### src/rtl/tmc_uart_pkg.sv
// Shared constants and types for the TMC single-wire UART master.
// Holds the frame constants (sync nibble, reply address, CRC polynomial),
// frame lengths, the controller state encoding and a one-bit CRC step helper.
package tmc_uart_pkg;

  localparam logic [7:0] SyncByte  = 8'h05;
  localparam logic [7:0] ReplyAddr = 8'hFF;
  localparam logic [7:0] CrcPoly   = 8'h07;

  // Frame geometry, counted in bytes (TX/RX) and bit times (gap).
  localparam int unsigned WrBytes    = 8;
  localparam int unsigned RdBytes    = 4;
  localparam int unsigned ReplyBytes = 8;
  localparam int unsigned GapBits    = 4;

  typedef enum logic [2:0] {
    StIdle,
    StTx,
    StRxWait,
    StRx,
    StGap
  } state_e;

  // One bit of CRC-8, data fed LSB first.
  function automatic logic [7:0] crc8_step(input logic [7:0] crc, input logic b);
    return (crc[7] ^ b) ? ((crc << 1) ^ CrcPoly) : (crc << 1);
  endfunction

endpackage

### src/rtl/tmc_crc8.sv
// Bit-serial CRC-8 (poly 0x07, init 0x00) shared by the TX and RX paths.
// Ports:
//   clk, rst : clock and synchronous active-high reset
//   clr      : return the CRC to its initial value (wins over en)
//   en       : fold bit_in into the CRC this cycle
//   bit_in   : data bit, LSB of each byte first
//   crc      : current CRC value
module tmc_crc8
  import tmc_uart_pkg::*;
(
  input  logic       clk,
  input  logic       rst,
  input  logic       clr,
  input  logic       en,
  input  logic       bit_in,
  output logic [7:0] crc
);

  logic [7:0] crc_q;

  always_ff @(posedge clk) begin
    if (rst || clr) begin
      crc_q <= '0;
    end else if (en) begin
      crc_q <= crc8_step(crc_q, bit_in);
    end
  end

  assign crc = crc_q;

endmodule

### src/rtl/tmc_uart.sv
// Single-wire UART master for TMC stepper drivers: sends a write frame or a
// read request, then for reads receives and CRC-checks the 8-byte reply.
// Ports:
//   clk, rst            : clock, synchronous active-high reset
//   start               : request strobe, accepted only while busy=0
//   is_write            : 1 = write frame, 0 = read request
//   slave, regaddr      : node address and register
//   wdata               : write value
//   busy                : transaction in progress (through the done cycle)
//   done                : one-cycle completion pulse
//   rdata               : last read value with a good CRC
//   crc_err, frame_err  : reply CRC mismatch / reply stop bit sampled low
//   timeout             : no reply start bit seen
//   uart_in             : line level (asynchronous)
//   uart_out, uart_en   : drive value and output enable for the shared pin
module tmc_uart
  import tmc_uart_pkg::*;
#(
  parameter int unsigned HZ           = 48000000,
  parameter int unsigned BAUD         = 250000,
  parameter int unsigned TIMEOUT_BITS = 64
) (
  input  logic        clk,
  input  logic        rst,
  input  logic        start,
  input  logic        is_write,
  input  logic [7:0]  slave,
  input  logic [6:0]  regaddr,
  input  logic [31:0] wdata,
  output logic        busy,
  output logic        done,
  output logic [31:0] rdata,
  output logic        crc_err,
  output logic        frame_err,
  output logic        timeout,
  input  logic        uart_in,
  output logic        uart_out,
  output logic        uart_en
);

  localparam int unsigned Div        = HZ / BAUD;
  localparam int unsigned TimeoutCyc = TIMEOUT_BITS * Div;
  localparam int unsigned GapCyc     = GapBits * Div;
  localparam int unsigned CntMax     = (TimeoutCyc > GapCyc) ? TimeoutCyc : GapCyc;
  localparam int unsigned CntW       = $clog2(CntMax);

  localparam logic [CntW-1:0] BitEnd     = CntW'(Div - 1);
  localparam logic [CntW-1:0] BitMid     = CntW'(Div / 2);
  localparam logic [CntW-1:0] TimeoutEnd = CntW'(TimeoutCyc - 1);
  localparam logic [CntW-1:0] GapEnd     = CntW'(GapCyc - 1);
  localparam logic [2:0]      RxLast     = 3'(ReplyBytes - 1);

  state_e state_q, state_d;
  logic [CntW-1:0] cnt_q, cnt_d;
  logic [3:0] bit_q, bit_d;    // 0 = start, 1..8 = data, 9 = stop
  logic [2:0] byte_q, byte_d;
  logic wr_q, wr_d;
  logic [7:0] slave_q, slave_d;
  logic [6:0] reg_q, reg_d;
  logic [31:0] wdata_q, wdata_d;
  logic [7:0] rx_shift_q, rx_shift_d;
  logic [31:0] rx_data_q, rx_data_d;
  logic [31:0] rdata_q, rdata_d;
  logic crc_err_q, crc_err_d;
  logic frame_err_q, frame_err_d;
  logic timeout_q, timeout_d;
  logic [2:0] sync_q;          // [0],[1] synchronizer, [2] previous for edge detect

  logic crc_clr, crc_en, crc_bit;
  logic [7:0] crc;
  logic [7:0] tx_byte;
  logic tx_bit;
  logic [2:0] tx_last;
  logic [2:0] data_idx;
  logic is_data_bit;
  logic rx_line, rx_fall;

  tmc_crc8 u_crc (
    .clk    (clk),
    .rst    (rst),
    .clr    (crc_clr),
    .en     (crc_en),
    .bit_in (crc_bit),
    .crc    (crc)
  );

  assign rx_line     = sync_q[1];
  assign rx_fall     = sync_q[2] & ~sync_q[1];
  assign tx_last     = wr_q ? 3'(WrBytes - 1) : 3'(RdBytes - 1);
  assign data_idx    = 3'(bit_q - 4'd1);
  assign is_data_bit = (bit_q != 4'd0) && (bit_q != 4'd9);

  // The last request byte is always the running CRC.
  always_comb begin
    case (byte_q)
      3'd0:    tx_byte = SyncByte;
      3'd1:    tx_byte = slave_q;
      3'd2:    tx_byte = {wr_q, reg_q};
      3'd3:    tx_byte = wdata_q[31:24];
      3'd4:    tx_byte = wdata_q[23:16];
      3'd5:    tx_byte = wdata_q[15:8];
      3'd6:    tx_byte = wdata_q[7:0];
      default: tx_byte = crc;
    endcase
    if (byte_q == tx_last) begin
      tx_byte = crc;
    end
  end

  always_comb begin
    if (bit_q == 4'd0) begin
      tx_bit = 1'b0;
    end else if (bit_q == 4'd9) begin
      tx_bit = 1'b1;
    end else begin
      tx_bit = tx_byte[data_idx];
    end
  end

  always_comb begin
    state_d     = state_q;
    cnt_d       = cnt_q;
    bit_d       = bit_q;
    byte_d      = byte_q;
    wr_d        = wr_q;
    slave_d     = slave_q;
    reg_d       = reg_q;
    wdata_d     = wdata_q;
    rx_shift_d  = rx_shift_q;
    rx_data_d   = rx_data_q;
    rdata_d     = rdata_q;
    crc_err_d   = crc_err_q;
    frame_err_d = frame_err_q;
    timeout_d   = timeout_q;
    crc_clr     = 1'b0;
    crc_en      = 1'b0;
    crc_bit     = 1'b0;

    case (state_q)
      StIdle: begin
        if (start) begin
          state_d     = StTx;
          cnt_d       = '0;
          bit_d       = '0;
          byte_d      = '0;
          wr_d        = is_write;
          slave_d     = slave;
          reg_d       = regaddr;
          wdata_d     = wdata;
          crc_err_d   = 1'b0;
          frame_err_d = 1'b0;
          timeout_d   = 1'b0;
          crc_clr     = 1'b1;
        end
      end

      StTx: begin
        // Fold each payload bit into the CRC as its bit time begins, so the
        // CRC is complete before the final byte is selected for sending.
        crc_bit = tx_byte[data_idx];
        crc_en  = (cnt_q == '0) && is_data_bit && (byte_q != tx_last);
        if (cnt_q == BitEnd) begin
          cnt_d = '0;
          if (bit_q == 4'd9) begin
            bit_d = '0;
            if (byte_q == tx_last) begin
              byte_d = '0;
              if (wr_q) begin
                state_d = StGap;
              end else begin
                state_d = StRxWait;
                crc_clr = 1'b1;
              end
            end else begin
              byte_d = byte_q + 3'd1;
            end
          end else begin
            bit_d = bit_q + 4'd1;
          end
        end else begin
          cnt_d = cnt_q + CntW'(1);
        end
      end

      StRxWait: begin
        if (rx_fall) begin
          // The detect cycle is cycle 0 of the start bit.
          state_d = StRx;
          cnt_d   = CntW'(1);
          bit_d   = '0;
          byte_d  = '0;
        end else if (cnt_q == TimeoutEnd) begin
          timeout_d = 1'b1;
          state_d   = StGap;
          cnt_d     = '0;
        end else begin
          cnt_d = cnt_q + CntW'(1);
        end
      end

      StRx: begin
        if (cnt_q == BitEnd) begin
          cnt_d = '0;
          if (bit_q == 4'd9) begin
            bit_d  = '0;
            byte_d = byte_q + 3'd1;
          end else begin
            bit_d = bit_q + 4'd1;
          end
        end else begin
          cnt_d = cnt_q + CntW'(1);
        end

        if (cnt_q == BitMid) begin
          if (is_data_bit) begin
            rx_shift_d = {rx_line, rx_shift_q[7:1]};
            crc_en     = (byte_q != RxLast);
            crc_bit    = rx_line;
          end else if (bit_q == 4'd9) begin
            if (!rx_line) begin
              frame_err_d = 1'b1;
            end
            if (byte_q >= 3'd3 && byte_q <= 3'd6) begin
              rx_data_d = {rx_data_q[23:0], rx_shift_q};
            end
            if (byte_q == RxLast) begin
              if (rx_shift_q == crc) begin
                rdata_d = rx_data_q;
              end else begin
                crc_err_d = 1'b1;
              end
              state_d = StGap;
              cnt_d   = '0;
            end
          end
        end
      end

      StGap: begin
        if (cnt_q == GapEnd) begin
          state_d = StIdle;
          cnt_d   = '0;
        end else begin
          cnt_d = cnt_q + CntW'(1);
        end
      end

      default: state_d = StIdle;
    endcase
  end

  always_ff @(posedge clk) begin
    if (rst) begin
      state_q     <= StIdle;
      cnt_q       <= '0;
      bit_q       <= '0;
      byte_q      <= '0;
      wr_q        <= 1'b0;
      slave_q     <= '0;
      reg_q       <= '0;
      wdata_q     <= '0;
      rx_shift_q  <= '0;
      rx_data_q   <= '0;
      rdata_q     <= '0;
      crc_err_q   <= 1'b0;
      frame_err_q <= 1'b0;
      timeout_q   <= 1'b0;
      sync_q      <= 3'b111;
    end else begin
      state_q     <= state_d;
      cnt_q       <= cnt_d;
      bit_q       <= bit_d;
      byte_q      <= byte_d;
      wr_q        <= wr_d;
      slave_q     <= slave_d;
      reg_q       <= reg_d;
      wdata_q     <= wdata_d;
      rx_shift_q  <= rx_shift_d;
      rx_data_q   <= rx_data_d;
      rdata_q     <= rdata_d;
      crc_err_q   <= crc_err_d;
      frame_err_q <= frame_err_d;
      timeout_q   <= timeout_d;
      sync_q      <= {sync_q[1:0], uart_in};
    end
  end

  assign busy      = (state_q != StIdle);
  assign done      = (state_q == StGap) && (cnt_q == GapEnd);
  assign rdata     = rdata_q;
  assign crc_err   = crc_err_q;
  assign frame_err = frame_err_q;
  assign timeout   = timeout_q;
  assign uart_en   = (state_q == StTx);
  assign uart_out  = uart_en ? tx_bit : 1'b1;

endmodule

### config.mk
export PLATFORM = ihp-sg13g2
export DESIGN_NAME = tmc_uart
export DESIGN_NICKNAME = d
export VERILOG_FILES = /design/src/rtl/tmc_uart_pkg.sv /design/src/rtl/tmc_crc8.sv /design/src/rtl/tmc_uart.sv
export SDC_FILE = /design/constraint.sdc
export NUM_CORES = 1
export LEC_CHECK = 0
export ABC_AREA = 1
export BUFFER_PORTS_ARGS = -buffer_cell sg13g2_buf_2
export CELL_PAD_IN_SITES_DETAIL_PLACEMENT = 0
export CELL_PAD_IN_SITES_GLOBAL_PLACEMENT = 2
export CORE_UTILIZATION = 38
export DETAILED_ROUTE_END_ITERATION = 6
export MAX_ROUTING_LAYER = Metal4
export PLACE_DENSITY = 0.82
export SLEW_MARGIN = 40
export SYNTH_ARGS = -nofsm -noshare
export SYNTH_HDL_FRONTEND = slang
export SYNTH_SLANG_ARGS = --single-unit
export TNS_END_PERCENT = 50
### constraint.sdc
create_clock -name clk -period 1.9 [get_ports clk]
set_clock_uncertainty 0.2 [all_clocks]
set_input_delay 0.19 -clock clk [delete_from_list [all_inputs] [get_ports clk]]
set_output_delay 0.19 -clock clk [all_outputs]
set_load 0.01 [all_outputs]
# == Word level (Yosys, flattened, before mapping) ==
# Index checks and enable logic that the tools add are counted.
# totals
regBits,158
input_bits,52
# classes
magnitude_cmp,3
eq_ne,38
mux,72
n_addsub,4
reduce_logical,29
n_bitwise,5
# op_table
op,count
14-bit two-way mux,9
14-bit one-hot mux with 5 select lines,1
3-bit two-way mux,21
8-bit one-hot mux with 7 select lines,1
1-bit two-way mux,25
"2-bit inequality test, second input constant",12
4-bit two-way mux,4
"3-bit == test, second input constant",5
3-bit one-hot mux with 5 select lines,1
"14-bit by 1-bit adder with 14-bit output, second input constant",1
"14-bit by 10-bit == test with 1-bit output, second input constant",1
"14-bit == test, second input constant",1
"14-bit by 7-bit == test with 1-bit output, second input constant",1
"14-bit by 8-bit == test with 1-bit output, second input constant",1
14-bit logical NOT,1
7-bit AND reduction,2
"3-bit by 2-bit == test with 1-bit output, second input constant",4
1-bit one-hot mux with 2 select lines,6
3-bit one-hot mux with 4 select lines,1
4-bit one-hot mux with 3 select lines,1
6-bit AND reduction,2
10-bit AND reduction,1
8-bit == test,1
8-bit two-way mux,1
31 further kinds,47

# == Depth between registers and ports, before layout ==
# Gate-level depths: netlist of run 1.
# logic_depth
depth_word,8
ltp_mapped,20
mapped_depth_nobuf,19

# == Hierarchy ==
# From an unflattened synthesis of run 1, not the netlist that was laid out.
# hier_totals
hier_cells,960
hier_area_um2,14502.2
# by_module_without_submodules
module,seq_area_each_um2,instances,area_each_um2,cells_each
tmc_uart,7348.3,1,13754.6,916
tmc_crc8,391.9,1,747.5,44

# == Worst setup path after synthesis of run 1 ==
# OpenSTA, ideal clock, no wires.
# synth_path
kind,reg-to-reg
startpoint,register byte_q[1]
endpoint,"register u_crc.crc_q[1], in the netlist u_crc.crc[1]"
t_arrival_ps,1356
t_required_ps,1582
period_less_slack_ps,1674
stages_incl_launch_ff,19
path_buffers,1
setup_slack_ps,226
setup_time_ps,118
path_cell_list,dfrbpq_1 > buf_16 > nand2_2 > nor2_2 > nand2_2 > nand2_2 > nor2_2 > nand2_2 > nand2_2 > nand2_2 > nand2_2 > nand2_1 > nand2_1 > nand2_2 > nand3_1 > nand3_1 > nand3b_1 > nor2b_2 > nor2b_2
# synth_between
elab_chain_cells,8
# synth_lines
item,line,rtl
start: declaration,tmc_uart.sv:56,"logic [2:0] byte_q, byte_d;"
start signal: assignment,tmc_uart.sv:273,byte_q <= byte_d;
3-bit == test (tied with other cells),tmc_uart.sv:95,case (byte_q)
8-bit one-hot mux with 7 select lines,tmc_uart.sv:95,
8-bit two-way mux,tmc_uart.sv:105,if (byte_q == tx_last) begin
1-bit binary-select mux with 3-bit select,tmc_uart.sv:160,crc_bit = tx_byte[data_idx];
1-bit two-way mux (not written as such),tmc_uart.sv:160,
1-bit one-hot mux with 2 select lines,tmc_uart.sv:139,case (state_q)
1-bit bitwise XOR,tmc_uart_pkg.sv:26,return (crc[7] ^ b) ? ((crc << 1) ^ CrcPoly) : (crc << 1);
3-bit two-way mux,tmc_uart_pkg.sv:26,
end signal: assignment,tmc_crc8.sv:25,"crc_q <= crc8_step(crc_q, bit_in);"
end: declaration,tmc_crc8.sv:19,logic [7:0] crc_q;
# Several ways; a longest one is shown, not always the timed one. The select of a mux whose other input is x is not followed.
# A chain may end at the register's enable or synchronous reset.

# == Worst setup path after layout of run 1 ==
# layout_path
startpoint,register byte_q[0]
endpoint,output uart_out
# layout_between
elab_chain_cells,8
# layout_lines
item,line,rtl
3-bit == test (tied with other cells),tmc_uart.sv:95,
8-bit one-hot mux with 7 select lines,tmc_uart.sv:95,
8-bit two-way mux (*),tmc_uart.sv:105,
1-bit binary-select mux with 3-bit select (*),tmc_uart.sv:116,tx_bit = tx_byte[data_idx];
1-bit two-way mux (not written as such) (*),tmc_uart.sv:116,
1-bit two-way mux (*),tmc_uart.sv:113,end else if (bit_q == 4'd9) begin
1-bit two-way mux (*),tmc_uart.sv:111,if (bit_q == 4'd0) begin
1-bit two-way mux (*),tmc_uart.sv:295,assign uart_out = uart_en ? tx_bit : 1'b1;
end: declaration,tmc_uart.sv:37,"output logic uart_out,"
# Mark *: on every way between the ends. The rest lies on a longest branch, timed or not. The select of a mux whose other input is x is not followed.

==> results of run 1 <==
power by group through the flow:
stage	Clock, mW	Combinational [mW]	Sequential (mW)
after floorplan	0	1.16	5.11
after global placement	0	1.59	5.19
after detailed placement	0	1.60	5.19
after CTS	3.68	1.92	5.16
after global routing	3.84	2.32	5.19
final	3.61	2.08	5.16
final cells by class:
cell class                      count  share of cell area, %
Clock buffer                       49                   7.34
Clock inverter                      2                 0.0531
Inverter                          173                   4.76
Multi-Input combinational cell    579                   26.9
Sequential cell                   158                   37.8
Tie cell                          158                   5.60
Timing Repair Buffer              305                   17.6
cells by family (layout without fill, tap and decap cells):
group / after synthesis / in the layout / share of synthesized area [%]
flip-flops: 158 / 158 / 53.2
buffers and inverters: 224 / 529 / 10.2
XOR/XNOR: 6 / 6 / 0.599
AO/OA/AOI/OAI: 318 / 318 / 20.1
other: 1 / 158 / 0.0499
AND/OR/NAND/NOR: 255 / 255 / 15.9
worst max-delay path, delay by kind of cell (launching register included):
kind / cells / cell delay, ps
and+or+nand+nor: 11 / 570
DFF: 1 / 210
AOI/OAI and AO/OA: 2 / 210
buffers and inverters: 4 / 360
cells in the final DEF, fill, tap and decap left out:
cell	Yosys	layout
a21oi_1	161	149
a21oi_2	1	13
a221oi_1	3	3
a22oi_1	10	10
and2_1	3	3
buf_1	28	108
buf_16	1	26
buf_2	11	114
buf_4	10	1
buf_8	1	52
dfrbpq_1	158	151
dfrbpq_2	0	7
dlygate4sd3_1	0	53
inv_1	162	158
inv_2	11	16
inv_4	0	1
nand2_1	78	68
nand2_2	35	45
nand2b_1	4	3
nand2b_2	0	1
nand3_1	25	25
nand3b_1	3	3
nand4_1	2	2
nor2_1	44	41
nor2_2	13	16
nor2b_1	2	1
nor2b_2	7	8
nor3_1	20	15
nor3_2	5	10
nor4_1	10	8
nor4_2	3	5
o21ai_1	143	143
or2_1	1	1
tiehi	1	158
xnor2_1	6	6
worst paths after layout:
path                   from  slack, ps         to  depth (start not counted)
setup / recovery  byte_q[0]       -220   uart_out                         17
hold / removal    rdata[10]         80  rdata[10]                          2
setup reg to reg  byte_q[0]       -180  byte_q[1]                         21
hold reg to reg   rdata[10]         80  rdata[10]                          2
sequential cells by signal, indices dropped and copies added (netlist names):
signal and flops:
rdata 32, rx_data_q 32, wdata_q 32, cnt_q 14, rx_shift_q 8, slave_q 8
u_crc.crc 8, reg_q 7, bit_q 4, byte_q 3, state_q 3, sync_q 3
crc_err 1, frame_err 1, timeout 1, wr_q 1
per-layer routing:
metal	vias up	wire [um]	track usage (%)
Metal4	0	717	0.138
Metal1	4048	-	-
Metal3	103	13800	12.4
Metal5	-	0	-
Metal2	3249	17200	19.3
what timing repair did:
action,CTS,global route
gates resized for setup,24,86
endpoints found under the hold margin,62,0
pin swaps,16,33
endpoints found under the setup margin,16,81
hold buffers,53,0
setup buffers,38,32
stage by stage:
stage          instance area [um^2]  utilization, %  setup TNS, ps
2_1_floorplan                 15700               -              0
3_3_place_gp                  16900            44.8         -0.646
3_5_place_dp                  16900            44.8           -255
4_1_cts                       19700            52.3           -936
5_1_grt                       20500            54.4          -6020
6_report                      20500            54.4           -527
==> metrics.txt, run 1 <==
cell chosen for the clock root buf_8; CP Max Fanout 5; Comb pwr share 19.1%; failing checks max-fanout violations, negative setup slack; pre-CTS setup slack -32.8 ps; Top FF cell, synth dfrbpq_1; global-route wire length before repair 49.4 mm; non-filler cells, final 1424; Routed WL per cell 22.3 um; nets 1476; post-synthesis sequential area ratio 53.2%; Leak 1200 nW; Die H 231 um; count leader, synth inv_1; PwrDens 529 mW/mm^2; gpl congestion 0.641; # H-tree levels 5; NetSw 2.49 mW; Hold WS 82.1 ps; TAP cells 0; Rows 51; detailed placer's ending HPWL 23.0 mm; DR DRC count 0; vias per cell 5.20; library cells used by synthesis 31; share of layout cells above drive strength 1 22.1%; remaining antenna violation count 0; Yosys warnings 1; WS Path Type reg -> out; initial antenna violation count 0; Netlist Area Pre-Place 0.0145 mm^2; layout filler cell count 2170; Multi-input gate area 0.00550 mm^2; Peak Freq 471 MHz; Worst Tran Pin Value 376 ps; Initial DRC Count 297; VDD IR-drop max 6990 uV; Pwr Total 10.9 mW; ANT cells 0; Tcrit/Tclk final 112%; Post-synth top cells inv_1, a21oi_1, dfrbpq_1; GRT Total Usage 10.8%; Area Overhead vs Synth 40.9%; crit-path cells buf_8 > inv_4 > nor2_2 > buf_1 > nand3_1 > nand2_1 > nor2_2 > nand2_2 > nand2_2 > nand2_2 > nand2_2 > nand2_2 > nand2_2 > nand2_2 > a21oi_2 > o21ai_1 > buf_2; Final Hold Fails 0; cell mode on critical path nand2_2; Sw Share 23.0%; HP Class reg -> reg; clk sinks 158; via count 7400; worst skew pair latency 370 ps; Die Wd 231 um; mean area per synthesized cell 15.1 um^2; Critical Path RT 1510 ps; Port Buffer Count 90; Synth area leaders dfrbpq_1, a21oi_1, o21ai_1; TritonCTS Buffers 49; largest net degree at the start of global routing 17; Placeable Area 0.0377 mm^2; register area 0.00775 mm^2; Worst slew margin 85.0%; I/O Pins 91; post-synth top area share 53.2%; Final min period 2120 ps; # setup viols final 10; CTS tree built; vias in the first global route 7820; CP endpoint kind output pin; internal power 8.36 mW; routed wire length 31.7 mm; clock network power share 33.3%; post-route setup slack -225 ps; Die Area 0.0532 mm^2; first-pass detailed-route iteration total 5; initial core utilization 38.6%; pins over their fanout limit 1; clock-pin slew on the worst setup and hold paths 30 ps; total global routing overflow 0; RSZ-0062 raised after global routing yes; Worst setup SP type register; clock buffer depth 3; part of the power in registers 47.5%; Max Cap Viol 0; max-slew violation count 0; status finished with violations; synthesized flop and latch total 158; Synth area leader dfrbpq_1; critical path arrival 1730 ps; placed cell count 1258; CP max stage delay 210 ps; Worst path slowest cell dfrbpq_2; Cells after Synth 962
Power figures use the tool's default switching activity.
==> run 2, diff against run 1 <==
- CELL_PAD_IN_SITES_DETAIL_PLACEMENT: 0 -> unset
- CELL_PAD_IN_SITES_GLOBAL_PLACEMENT: 2 -> unset
- CORE_UTILIZATION: 38 -> 39
- CTS_CLUSTER_SIZE: unset -> 6
- PLACE_DENSITY: 0.82 -> 0.59
==> metrics.txt, run 2 (synthesis results as in run 1) <==
WS Path Type reg -> out; Leak 1140 nW (-4.9%); TAP cells 0 (unchanged); vias per cell 5.20 (+0.15%); DR DRC count 0 (unchanged); internal power 8.17 mW (-2.3%); remaining antenna violation count 0 (unchanged); global-route wire length before repair 47.9 mm (-3.0%); Peak Freq 477 MHz (+1.4%); gpl congestion 0.642 (+0.28%); post-route setup slack -195 ps (+29.9 ps); Rows 50 (-2.0%); critical path arrival 1700 ps (-30 ps); Max Cap Viol 0 (unchanged); Sw Share 22.6% (-0.38 points); Area Overhead vs Synth 39.4%; register area 0.00775 mm^2 (unchanged); cell chosen for the clock root buf_8; max-slew violation count 0 (unchanged); HP Class reg -> reg; Final min period 2090 ps (-29.9 ps); Multi-input gate area 0.00544 mm^2 (-1.1%); Critical Path RT 1510 ps (about the same); ANT cells 0 (unchanged); clk sinks 158 (unchanged); worst skew pair latency 370 ps (about the same); Final Util 55.7% (+1.3 points); vias in the first global route 7767 (-0.68%); RSZ-0062 raised after global routing yes; CP Max Fanout 8 (+3); Hold WS 68.5 ps (-13.6 ps); layout filler cell count 2033 (-6.3%); NetSw 2.38 mW (-4.3%); total global routing overflow 0 (unchanged); Worst Tran Pin Value 281 ps (-94.9 ps); most common cell after layout, fill and taps aside inv_1; Port Buffer Count 90 (unchanged); largest net degree at the start of global routing 17 (unchanged); commonest non-fill, non-tap cells in the layout inv_1, tiehi, a21oi_1, dfrbpq_1, o21ai_1; clock buffer depth 3 (unchanged); Comb pwr share 17.0% (-2.1 points); Routed WL per cell 21.5 um (-3.5%); design area 0.0203 mm^2 (-1.0%); Worst setup SP type register; CP endpoint kind output pin; GRT Total Usage 10.7% (-0.081 points); clock-pin slew on the worst setup and hold paths 30 ps (about the same); detailed placer's ending HPWL 22.5 mm (-2.2%); via count 7349 (-0.69%); nets 1464 (-0.81%); Placeable Area 0.0364 mm^2 (-3.4%); PwrDens 520 mW/mm^2 (-1.7%); I/O Pins 91 (unchanged); TritonCTS Buffers 49 (unchanged); Worst slew margin 88.8% (+3.8 points); failing checks max-fanout violations, negative setup slack; Die H 228 um (-1.1%); Die Area 0.0521 mm^2 (-2.2%); clock network power share 34.3% (+1.0 points); Die Wd 228 um (-1.1%); Initial DRC Count 348 (+17%); Pwr Total 10.6 mW (-2.7%); VDD IR-drop max 9980 uV (+43%); share of layout cells above drive strength 1 20.9% (-1.2 points); CTS tree built; pins over their fanout limit 1 (unchanged); Tcrit/Tclk final 110% (-1.6 points); first-pass detailed-route iteration total 4 (-1); initial core utilization 40.0% (+1.4 points); Final Hold Fails 0 (unchanged); routed wire length 30.3 mm (-4.3%); initial antenna violation count 0 (unchanged); status finished with violations; Post-DP Area 0.0169 mm^2 (+0.31%); part of the power in registers 48.7% (+1.2 points); # setup viols final 1 (-9); # H-tree levels 5 (unchanged); pre-CTS setup slack -57.1 ps (-24.3 ps)
==> run 2: cell types whose count changed in the layout (fill, tap and decap cells not counted), moves of 2 or more <==
cell | before | now
a21oi_1 | 149 | 156
a21oi_2 | 13 | 6
buf_1 | 108 | 105
buf_2 | 114 | 107
dlygate4sd3_1 | 53 | 51
inv_1 | 158 | 160
inv_2 | 16 | 14
nand2_1 | 68 | 70
nand2_2 | 45 | 43
==> run 2: cell type report <==
class	instances	share of cell area, %
clock buffer	49	7.42
timing repair buffer	293	17.0
sequential	158	38.2
inverter	173	4.80
multi-input combinational	579	26.8
tie	158	5.65
clock inverter	2	0.0537
==> run 2: worst paths after layout <==
kind	startpoint	cells past startpoint	endpoint	slack, ps
worst max-delay path	byte_q[1]	13	uart_out	-190
worst min-delay path	sync_q[0]	1	sync_q[1]	70
worst max register to register	cnt_q[8]	14	rdata[5]	0
worst min register to register	sync_q[0]	1	sync_q[1]	70
==> run 2: critical path: stages, from the launching register on <==
cell,delay (ps)
dfrbpq_2,230
nand3_1,170
buf_2,150
o21ai_1,100
nor2_1,60
nand2_2,30
nand2_2,50
nand2_2,30
nand2_2,40
nor2b_2,90
nand2_2,40
a21oi_2,60
o21ai_1,160
buf_2,130
==> run 2: per-layer routing <==
layer	global-route usage (%)	wire, um
Metal5	-	0
Metal4	0	497
Metal3	12.6	13300
Metal2	19.0	16500
==> run 2: through the flow <==
step	cells	TNS, ps
floorplan	1119	0
global placement	1259	-34.2
detailed placement	1259	-293
CTS	1371	-234
global route	1412	-3760
finish	1412	-195
==> run 2: timing repair <==
| item | 4_1_cts | 5_1_grt |
|---|---|---|
| hold buffers | 51 | 0 |
| pin swaps | 10 | 31 |
| resized for setup | 16 | 70 |
| setup endpoints to repair | 24 | 68 |
| setup buffers | 10 | 41 |
| endpoints found under the hold margin | 60 | 0 |
==> run 2: power groups by stage <==
stage | sequential (mW) | clock, mW | combinational, mW
floorplan | 5.11 | 0 | 1.16
global placement | 5.17 | 0 | 1.59
detailed placement | 5.17 | 0 | 1.60
CTS | 5.14 | 3.67 | 1.73
global route | 5.17 | 3.82 | 2.00
finish | 5.14 | 3.62 | 1.80
==> run 3, diff against run 2 <==
- REMOVE_ABC_BUFFERS: unset -> 1
- SYNTH_HIERARCHICAL: unset -> 1
==> metrics.txt, run 3 <==
mean area per synthesized cell 15.1 um^2 (-0.12%); # setup viols final 3 (+2); Final Hold Fails 0 (unchanged); Die H 228 um (-0.14%); DR WL Metal3 12.0 mm (-9.6%); Top FF cell, synth dfrbpq_1; Hold WS 41.0 ps (-27.5 ps); Rows 50 (unchanged); ANT cells 0 (unchanged); Post-synth top cells inv_1, a21oi_1, dfrbpq_1; most common cell after layout, fill and taps aside inv_1; PwrDens 536 mW/mm^2 (+3.0%); DR DRC count 0 (unchanged); Synth area leaders dfrbpq_1, a21oi_1, o21ai_1; CP endpoint kind output pin; register area 0.00775 mm^2 (about the same); Placeable Area 0.0364 mm^2 (unchanged); routed wl Metal4 648 um (+30%); post-synthesis sequential area ratio 53.4% (+0.17 points); Worst slew margin 88.2% (-0.61 points); Worst Tran Pin Value 297 ps (+15.4 ps); status finished with violations; Pwr Total 10.4 mW (-1.8%); pre-CTS setup slack -12.7 ps (+44.4 ps); vias per cell 5.16 (-0.87%); count leader, synth inv_1; HP Class in -> reg; remaining antenna violation count 0 (unchanged); share of layout cells above drive strength 1 18.0% (-2.9 points); Yosys warnings 4 (+3); vias in the first global route 7503 (-3.4%); cell chosen for the clock root buf_8; gpl congestion 0.637 (-0.76%); initial antenna violation count 0 (unchanged); nets 1415 (-3.3%); clk sinks 158 (unchanged); Worst path slowest cell dfrbpq_2; Synth area leader dfrbpq_1; Cells after Synth 960 (-0.21%); Die Wd 228 um (-0.14%); VDD IR-drop max 11900 uV (+19%); Routed WL per cell 20.7 um (-3.6%); Multi-input gate area 0.00537 mm^2 (-1.3%); global-route wire length before repair 45.4 mm (-5.2%); clock-pin slew on the worst setup and hold paths 30 ps (about the same); Netlist Area Pre-Place 0.0145 mm^2 (-0.32%); non-filler cells, final 1363 (-3.5%); crit-path cells nand2_2 > nor2_2 > buf_2 > a22oi_1 > nand2_1 > nand2_2 > a21oi_2 > nor2_2 > nand3_1 > nand2_2 > nand2_2 > nand2_2 > nand2_2 > buf_2; failing checks max-fanout violations, negative setup slack; synthesized flop and latch total 158 (unchanged); Area Overhead vs Synth 33.3%; Final Util 53.1% (-2.6 points); pins over their fanout limit 1 (unchanged); library cells used by synthesis 37 (+19%); Max Cap Viol 0 (unchanged); total global routing overflow 0 (unchanged); Die Area 0.0519 mm^2 (-0.28%); Peak Freq 497 MHz (+4.2%); TAP cells 0 (unchanged); post-synth top area share 53.4% (+0.17 points); CP Max Fanout 8 (unchanged); GRT Total Usage 10.2% (-0.50 points); worst skew pair latency 370 ps (about the same); Metal2 Routed Length 15.6 mm (-6.0%); first-pass detailed-route iteration total 5 (+1); commonest non-fill, non-tap cells in the layout inv_1, tiehi, a21oi_1, dfrbpq_1, o21ai_1; critical path arrival 1620 ps (-80 ps); layout filler cell count 2097 (+3.1%); # H-tree levels 5 (unchanged); WS Path Type reg -> out; RSZ-0062 raised after global routing yes; placed cell count 1253 (-0.48%); detailed placer's ending HPWL 20.9 mm (-7.1%); initial core utilization 39.9% (-0.13 points); Worst setup SP type register; Tcrit/Tclk final 106% (-4.4 points); I/O Pins 91 (unchanged); Leak 1180 nW (+3.2%); clock buffer depth 3 (unchanged); Critical Path RT 1510 ps (about the same); Port Buffer Count 90 (unchanged); largest net degree at the start of global routing 17 (unchanged); max-slew violation count 0 (unchanged); cell mode on critical path nand2_2; CP max stage delay 240 ps (about the same); Final min period 2010 ps (-83.7 ps); CTS tree built; Initial DRC Count 215 (-38%); post-route setup slack -111 ps (+83.7 ps); via count 7032 (-4.3%); TritonCTS Buffers 49 (unchanged); routed wire length 28.2 mm (-7.0%)
run 3: cell types whose count changed after synthesis, moves of 4 or more:
cell and delta:
xnor2_1 +4, nand2_2 -22, nor2_1 +17, nor2_2 -4, inv_2 -6, nor4_1 -7, nor2b_1 +4
run 3: per-layer routing:
| layer | track usage (%) | vias up | share of wire, % |
|---|---|---|---|
| Metal4 | 0.101 | 0 | 2.3 |
| Metal1 | - | 3929 | - |
| Metal5 | - | - | 0 |
| Metal3 | 11.6 | 101 | 43 |
| Metal2 | 18.5 | 3002 | 55 |
run 3: path summary, 6_finish.rpt:
| kind | start | to | slack, ps | cells after the start |
|---|---|---|---|---|
| min reg2reg | sync_q[0] | sync_q[1] | 70 | 1 |
| min | start | wdata_q[19] | 40 | 5 |
| max | byte_q[0] | uart_out | -110 | 14 |
| max reg2reg | byte_q[0] | u_crc/crc[2] | -10 | 16 |
run 3: through the flow:
stage / setup TNS, ps / area (um^2)
2_1_floorplan: -79090 / 15100
3_3_place_gp: 0 / 16800
3_5_place_dp: -24.6 / 16800
4_1_cts: -146 / 19300
5_1_grt: -1250 / 19300
6_report: -120 / 19300
run 3: power by group:
part	internal (mW)	switching, mW
clock network	2.50	1.12
logic	0.575	0.952
registers	5.05	0.169
run 3: worst max-delay path, delay by kind of cell, from the launching register on:
kind / cells / cell delay (ps)
simple gates: 10 / 640
compound gates: 2 / 140
flops: 1 / 240
buf+inv: 2 / 210
run 3: final cells by class:
class | instances | area share, %
clock buffer | 49 | 7.78
clock inverter | 2 | 0.0563
inverter | 169 | 4.94
multi-input combinational | 581 | 27.8
sequential | 158 | 40.1
tie | 158 | 5.93
timing repair buffer | 246 | 13.4
run 3: logic make-up after synthesis:
logic type / share of synthesized area, %
AND/OR/NAND/NOR: 14.7
flip-flops: 53.4
buffers and inverters: 10.3
other: 0.100
AO/OA/AOI/OAI: 20.5
XOR/XNOR: 1.10
run 3: timing repair:
action / 4_1_cts / 5_1_grt
setup buffers: 11 / 1
setup endpoints to repair: 3 / 63
endpoints found under the hold margin: 68 / 0
pin swaps: 8 / 7
hold buffers: 50 / 0
gates resized for setup: 29 / 13
